--- config.mk ---
export PLATFORM = ihp-sg13g2
export DESIGN_NAME = memory_writer_cu
export DESIGN_NICKNAME = d
export VERILOG_FILES = /design/src/rtl/memory_writer_cu.sv
export SDC_FILE = /design/constraint.sdc
export NUM_CORES = 1
export LEC_CHECK = 0
export BUFFER_PORTS_ARGS = -buffer_cell sg13g2_buf_4
export CAP_MARGIN = 10
export CELL_PAD_IN_SITES_DETAIL_PLACEMENT = 1
export CELL_PAD_IN_SITES_GLOBAL_PLACEMENT = 1
export CORE_AREA = 24 24 144 147
export CTS_CLUSTER_SIZE = 8
export DETAILED_ROUTE_END_ITERATION = 6
export DIE_AREA = 0 0 168 171
export GPL_TIMING_DRIVEN = 0
export PLACE_DENSITY = 0.89
export SYNTH_ARGS = -nofsm -noshare
export SYNTH_HDL_FRONTEND = slang
export SYNTH_SLANG_ARGS = --single-unit
--- constraint.sdc ---
create_clock -name clk -period 3.7 [get_ports clk]
set_clock_uncertainty 0.2 [all_clocks]
set_input_delay 1.11 -clock clk [delete_from_list [all_inputs] [get_ports clk]]
set_output_delay 1.11 -clock clk [all_outputs]
set_load 0.05 [all_outputs]
--- src/rtl/memory_writer_cu.sv ---
// Write-back control unit: drains result words from the datapath and stores them filter-major.
// Optional `MEM_WR_ACK_EN holds each write until the memory acknowledges it.
module memory_writer_cu #(
    parameter int unsigned IMG_SIZE    = 16,
    parameter int unsigned NUM_FILTERS = 4,
    parameter int unsigned DATA_W      = 32,
    parameter int unsigned ADDR_W      = 16,
    parameter int unsigned OUT_BASE    = 32'h0000_0100
) (
    input  logic              clk,
    input  logic              rst_n,
    input  logic              start,
    input  logic              res_valid,
    input  logic [DATA_W-1:0] res_data,
    output logic              res_ready,
    input  logic              mem_ack,
    output logic              mem_wr_en,
    output logic [ADDR_W-1:0] mem_adr,
    output logic [DATA_W-1:0] mem_wdata,
    output logic              busy,
    output logic              done,
    output logic [15:0]       words_written
);

    localparam int unsigned GROUPS = IMG_SIZE * IMG_SIZE / 4;
    localparam int unsigned FW     = (NUM_FILTERS > 1) ? $clog2(NUM_FILTERS) : 1;
    localparam int unsigned GW     = (GROUPS > 1) ? $clog2(GROUPS) : 1;
    localparam logic [FW-1:0] LAST_F = FW'(NUM_FILTERS - 1);
    localparam logic [GW-1:0] LAST_G = GW'(GROUPS - 1);

    typedef enum logic [2:0] {
        S_IDLE,
        S_INIT,
        S_WAIT_RES,
        S_WRITE,
        S_DONE
    } state_t;

    state_t            state_q, state_d;
    logic [FW-1:0]     cntr_filter_q, cntr_filter_d;
    logic [GW-1:0]     cntr_group_q, cntr_group_d;
    logic [15:0]       words_written_q, words_written_d;
    logic [ADDR_W-1:0] mem_adr_q, mem_adr_d;
    logic [DATA_W-1:0] mem_wdata_q, mem_wdata_d;
    logic              wr_done;

`ifdef MEM_WR_ACK_EN
    assign wr_done = (state_q == S_WRITE) && mem_ack;
`else
    logic unused_mem_ack;
    assign unused_mem_ack = mem_ack;
    assign wr_done        = (state_q == S_WRITE);
`endif

    always_comb begin
        state_d         = state_q;
        cntr_filter_d   = cntr_filter_q;
        cntr_group_d    = cntr_group_q;
        words_written_d = words_written_q;
        mem_adr_d       = mem_adr_q;
        mem_wdata_d     = mem_wdata_q;
        unique case (state_q)
            S_IDLE: begin
                if (start) state_d = S_INIT;
            end
            S_INIT: begin
                cntr_filter_d   = '0;
                cntr_group_d    = '0;
                words_written_d = '0;
                state_d         = S_WAIT_RES;
            end
            S_WAIT_RES: begin
                // Address is latched with the data so both stay stable through WRITE.
                if (res_valid) begin
                    mem_wdata_d = res_data;
                    mem_adr_d   = ADDR_W'(OUT_BASE + 32'(cntr_filter_q) * GROUPS + 32'(cntr_group_q));
                    state_d     = S_WRITE;
                end
            end
            S_WRITE: begin
                if (wr_done) begin
                    words_written_d = words_written_q + 16'd1;
                    state_d         = S_WAIT_RES;
                    if (cntr_filter_q == LAST_F) begin
                        cntr_filter_d = '0;
                        cntr_group_d  = cntr_group_q + GW'(1);
                        if (cntr_group_q == LAST_G) state_d = S_DONE;
                    end else begin
                        cntr_filter_d = cntr_filter_q + FW'(1);
                    end
                end
            end
            S_DONE: begin
                state_d = S_IDLE;
            end
            default: begin
                state_d = S_IDLE;
            end
        endcase
    end

    always_ff @(posedge clk or negedge rst_n) begin
        if (!rst_n) begin
            state_q <= S_IDLE;
        end else begin
            state_q <= state_d;
        end
    end

    always_ff @(posedge clk or negedge rst_n) begin
        if (!rst_n) begin
            cntr_filter_q   <= '0;
            cntr_group_q    <= '0;
            words_written_q <= '0;
            mem_adr_q       <= '0;
            mem_wdata_q     <= '0;
        end else begin
            cntr_filter_q   <= cntr_filter_d;
            cntr_group_q    <= cntr_group_d;
            words_written_q <= words_written_d;
            mem_adr_q       <= mem_adr_d;
            mem_wdata_q     <= mem_wdata_d;
        end
    end

    assign res_ready     = (state_q == S_WAIT_RES);
    assign mem_wr_en     = (state_q == S_WRITE);
    assign busy          = (state_q != S_IDLE);
    assign done          = (state_q == S_DONE);
    assign mem_adr       = mem_adr_q;
    assign mem_wdata     = mem_wdata_q;
    assign words_written = words_written_q;

endmodule
After elaboration in Yosys (flattened, before gate mapping). Index checks and enable logic that the tools add are counted.

Add/sub/neg operators: 5. Multiply operators: 0. Div/mod/pow operators: 0. Order comparisons: 0. Eq/ne operators: 9. Shift operators: 0. Multiplexer cells: 10. Bitwise gates (word level): 0. Reduce and logical (&&, ||, !) cells: 6.

Operators with widths (number): case mux 16 bit (2 select lines) (1); adder 16 x 1 -> 16 bit, second input constant (1); two-way mux 3 bit (4); case mux 3 bit (4 select lines) (1); case mux 6 bit (2 select lines) (1); adder 10 x 6 -> 11 bit (1); adder 9 x 8 -> 10 bit, first input constant (1); adder 6 x 1 -> 6 bit, second input constant (1); equality test 3 x 2 -> 1 bit, second input constant (2); equality test 6 bit, second input constant (1); two-way mux 6 bit (1); AND reduction 2 bit (3); != test 2 bit, second input constant (2); case mux 2 bit (2 select lines) (1); equality test 3 x 1 -> 1 bit, second input constant (1); equality test 3 bit, second input constant (1); zero test 3 bit (1); nonzero test 3 bit (1); adder 2 x 1 -> 2 bit, second input constant (1); equality test 2 bit, second input constant (1); two-way mux 2 bit (1); != test 2 x 1 -> 1 bit, second input constant (1); nonzero test 2 bit (1).

Bits in registers: 75. Latch bits: 0. Memory bits (writable): 0. Bits in read-only memories: 0. Input bits: 37. Output and inout bits: 68. Word-level logic and storage cells: 36. Memories kept: 0.

Logic depth before layout (Yosys ltp).
Depth in word-level cells: 4. Depth in mapped cells: 6. Gate-level depth less buffers: 4.

Worst setup path after synthesis. Ideal clock, no wire load.

Path kind: register to output. From: register state_q[1]. To: output port done. Data arrival time: 0.984 ns. Required time: 2.390 ns. Path slack: 1.406 ns. Stages on the path, launching flop included: 4. Buffers on the path: 2. Cell sequence: dfrbpq_1 -> buf_1 -> buf_1 -> nor3_1.

Longest elaborated chain between the ends: 1.

Ends and longest elaborated chain: start, declared (RTL line 39) `state_t state_q, state_d;`; start signal, assigned (RTL line 106) `state_q <= state_d;`; equality test 3 bit (RTL line 129) `assign done = (state_q == S_DONE);`; end, declared (RTL line 21) `output logic done,`.

Every way passes these cells.

Final worst setup path. Same ends and word-level chain as after synthesis.

==> qor.tcl <==
set qor(run_status) {finished with violations}
set qor(violations) {max-fanout violations}
set qor(ys_warn_count) 1
set qor(placementRows) 31
set qor(tns_ns) 0
set qor(hold_buffers) 0
set qor(clock_sinks) 68
set qor(antenna_cells) 0
set qor(fin_crit_sh_pct) 75.3
set qor(clock_period_minus_worst_slack_ns) 2.79
set qor(cts_tree) {built}
set qor(cts-resized-gates) 0
set qor(initialDrtViolationCount) 122
set qor(non_filler_instances) 438
set qor(start_util_pct) 40.1
set qor(most-common-layout-cells) {100 x sg13g2_buf_4, 68 x sg13g2_dfrbpq_1, 42 x sg13g2_mux2_1, 41 x sg13g2_buf_1, 30 x sg13g2_nand2_1}
set qor(timing_worst_setup_path_type) {reg2out}
set qor(slew_headroom_pct) 87.4
set qor(core_region_area_sq_um) 14100
set qor(hold_viol_final) 0
set qor(power_density_nw_per_um2) 440
set qor(fill_cells) 895
set qor(grt_pass1_vias) 2834
set qor(power_leakage_nw) 415
set qor(rsz0062_at_grt) {false}
set qor(min-delay-path-class) {reg2reg}
set qor(syn_area_per_cell_sq_um) 20.1
set qor(remaining_drc_errors) 0
set qor(place_congestion) 0.587
set qor(fmax_ghz) 0.359
set qor(drv_fanout) 1
set qor(worst_setup_path_end_kind) {primary output}
set qor(die-height_microns) 171
set qor(drt-wirelength-per-cell_microns) 33.9
set qor(clock_tree.root_cell) {sg13g2_buf_4}
set qor(post_synth_inst_count) 281
set qor(worstMarginPinSlew_ns) 0.316
set qor(route.antenna.remaining_nets) 0
set qor(dpl.hpwl_mm) 11.8
set qor(clock_path_buffers) 2
set qor(worst-path-max-fanout) 8
set qor(synthToLayoutAreaGrowth_pct) 36.9
set qor(drtPass1Iterations) 4
set qor(drt_wl_total_mm) 14.9
set qor(maxSlewViolCount) 0
set qor(placedCellCount) 409
set qor(fin_nets) 465
set qor(worst_skew_pair.late_latency_ns) 0.33
set qor(die-width_microns) 168
set qor(dpl-instance-area_sq_um) 7260
set qor(layout.cells.most_common) {sg13g2_buf_4}
set qor(clkSlewWorstSetupHoldPaths_ns) 0.03
set qor(drive_above_1_share_pct) 28.3
set qor(portbufs) 96
set qor(irDropWorstVdd_v) 0.00708
set qor(synth-seq-cells) 68
set qor(design_area_sq_um) 7720
set qor(antenna_violations_before_repair) 0
set qor(critical_path_arrival_ns) 1.48
set qor(ys_seq_area_share_pct) 59.1
set qor(cts_inserted_buffers) 17
set qor(crit_path_start_kind) {register}
set qor(mapped_cell_area_sq_um) 5640
set qor(synth.top_cell.area_share_pct) 59.1
set qor(grt_overflow) 0
set qor(drv.max_cap_violation_count) 0
set qor(routed_vias_inst) 5.97
set qor(finalCoreUtilization_pct) 54.9
set qor(dr_total_vias) 2613
set qor(critical_path_required_ns) 2.39
set qor(hold_slack_ns) 0.0768
set qor(track_usage_pct) 7.12
set qor(yosys.area.top_type) {sg13g2_dfrbpq_1}
set qor(setup-violations-final) 0
set qor(design.die.area_sq_um) 28700
set qor(tap_cells) 0
set qor(number_of_levels_in_the_clock_h_tree) 4
set qor(yosys-top-cells-area) {sg13g2_dfrbpq_1 59%, sg13g2_mux2_1 14%, sg13g2_nand2_1 3.9%, sg13g2_o21ai_1 3.2%, sg13g2_nand3_1 3.1%}
set qor(ys_types) 28
set qor(grt_first_pass_wirelength_mm) 22.3
set qor(num_io_pins) 105
set qor(cts_setup_buffers) 0
set qor(maximum_number_of_pins_on_one_net_before_global_route_repair) 17
cell type report:
type / instances / area, sq um / area share [%]
Sequential cell: 68 / 3330 / 43.1
Multi-Input combinational cell: 179 / 2050 / 26.6
Timing Repair Buffer: 122 / 1580 / 20.5
Clock buffer: 17 / 392 / 5.08
Buffer: 22 / 189 / 2.44
Clock inverter: 12 / 65.3 / 0.846
Inverter: 11 / 59.9 / 0.776
Tie cell: 7 / 50.8 / 0.658
logic make-up (layout without fill, tap and decap cells):
| group | count (synthesis) | in the layout | synth area share [%] |
|---|---|---|---|
| compound gates | 37 | 37 | 6.21 |
| buf+inv | 33 | 184 | 4.41 |
| flops | 68 | 68 | 59.1 |
| mux | 42 | 42 | 13.5 |
| other cells | 1 | 7 | 0.129 |
| simple gates | 100 | 100 | 16.6 |
final timing paths:
path	from	to	slack (ns)	cells past startpoint
worst min-delay path	words_written[0]	words_written[0]	0.08	1
max in group asynchronous	rst_n	cntr_group_q[3]	1.65	5
worst min register to register	words_written[0]	words_written[0]	0.08	1
min in group asynchronous	rst_n	words_written[11]	1.08	3
worst max-delay path	state_q[1]	done	0.91	6
worst max register to register	state_q[2]	words_written[10]	2.20	7
cells in the mapped netlist:
cell / count
sg13g2_a22oi_1: 2
sg13g2_and2_1: 3
sg13g2_or2_2: 1
sg13g2_o21ai_1: 20
sg13g2_or4_1: 1
sg13g2_nor2_1: 5
sg13g2_a21oi_1: 12
sg13g2_mux2_1: 42
sg13g2_and4_1: 5
sg13g2_and3_1: 2
sg13g2_dfrbpq_1: 68
sg13g2_inv_1: 11
sg13g2_a21o_1: 3
sg13g2_buf_2: 4
sg13g2_buf_4: 3
sg13g2_tielo: 1
sg13g2_nor2b_1: 3
sg13g2_buf_1: 15
sg13g2_nand3_1: 19
sg13g2_nand2_1: 30
sg13g2_nor3_1: 12
sg13g2_nand4_1: 3
sg13g2_nor4_2: 2
sg13g2_nor3_2: 1
sg13g2_nor4_1: 2
sg13g2_or2_1: 1
sg13g2_nand3b_1: 3
sg13g2_nand2b_1: 7
power breakdown:
group | total, mW | internal, mW | switching [mW]
Sequential | 1.54 | 1.39 | 0.151
Clock | 0.553 | 0.335 | 0.218
Combinational | 1.30 | 0.514 | 0.782
metal layers:
metal	track usage, %	wire length [microns]	vias to the layer above
Metal1	-	-	1337
Metal4	0.0793	215	0
Metal3	10.9	6680	24
Metal5	0	0	-
Metal2	18.4	7980	1252
stage by stage:
stage / setup slack (ns) / power, mW
final: 0.913 / 3.39
after global routing: 0.811 / 3.55
after CTS: 0.923 / 3.43
after detailed placement: 1.27 / 2.86
after global placement: 1.48 / 2.78
after floorplan: 1.41 / 2.31
state kept, by name (all words and copies together), names as in the netlist:
name,cells
cntr_filter_q,2
cntr_group_q,6
mem_adr,9
mem_wdata,32
state_q,3
words_written,16
worst max-delay path, stage by stage (launching register included):
cell             delay [ns]
sg13g2_dfrbpq_1        0.23
sg13g2_buf_1           0.13
sg13g2_buf_1           0.20
sg13g2_buf_1           0.15
sg13g2_buf_1           0.23
sg13g2_nor3_1          0.08
sg13g2_buf_4           0.13
(Power assumes the default switching activity.)
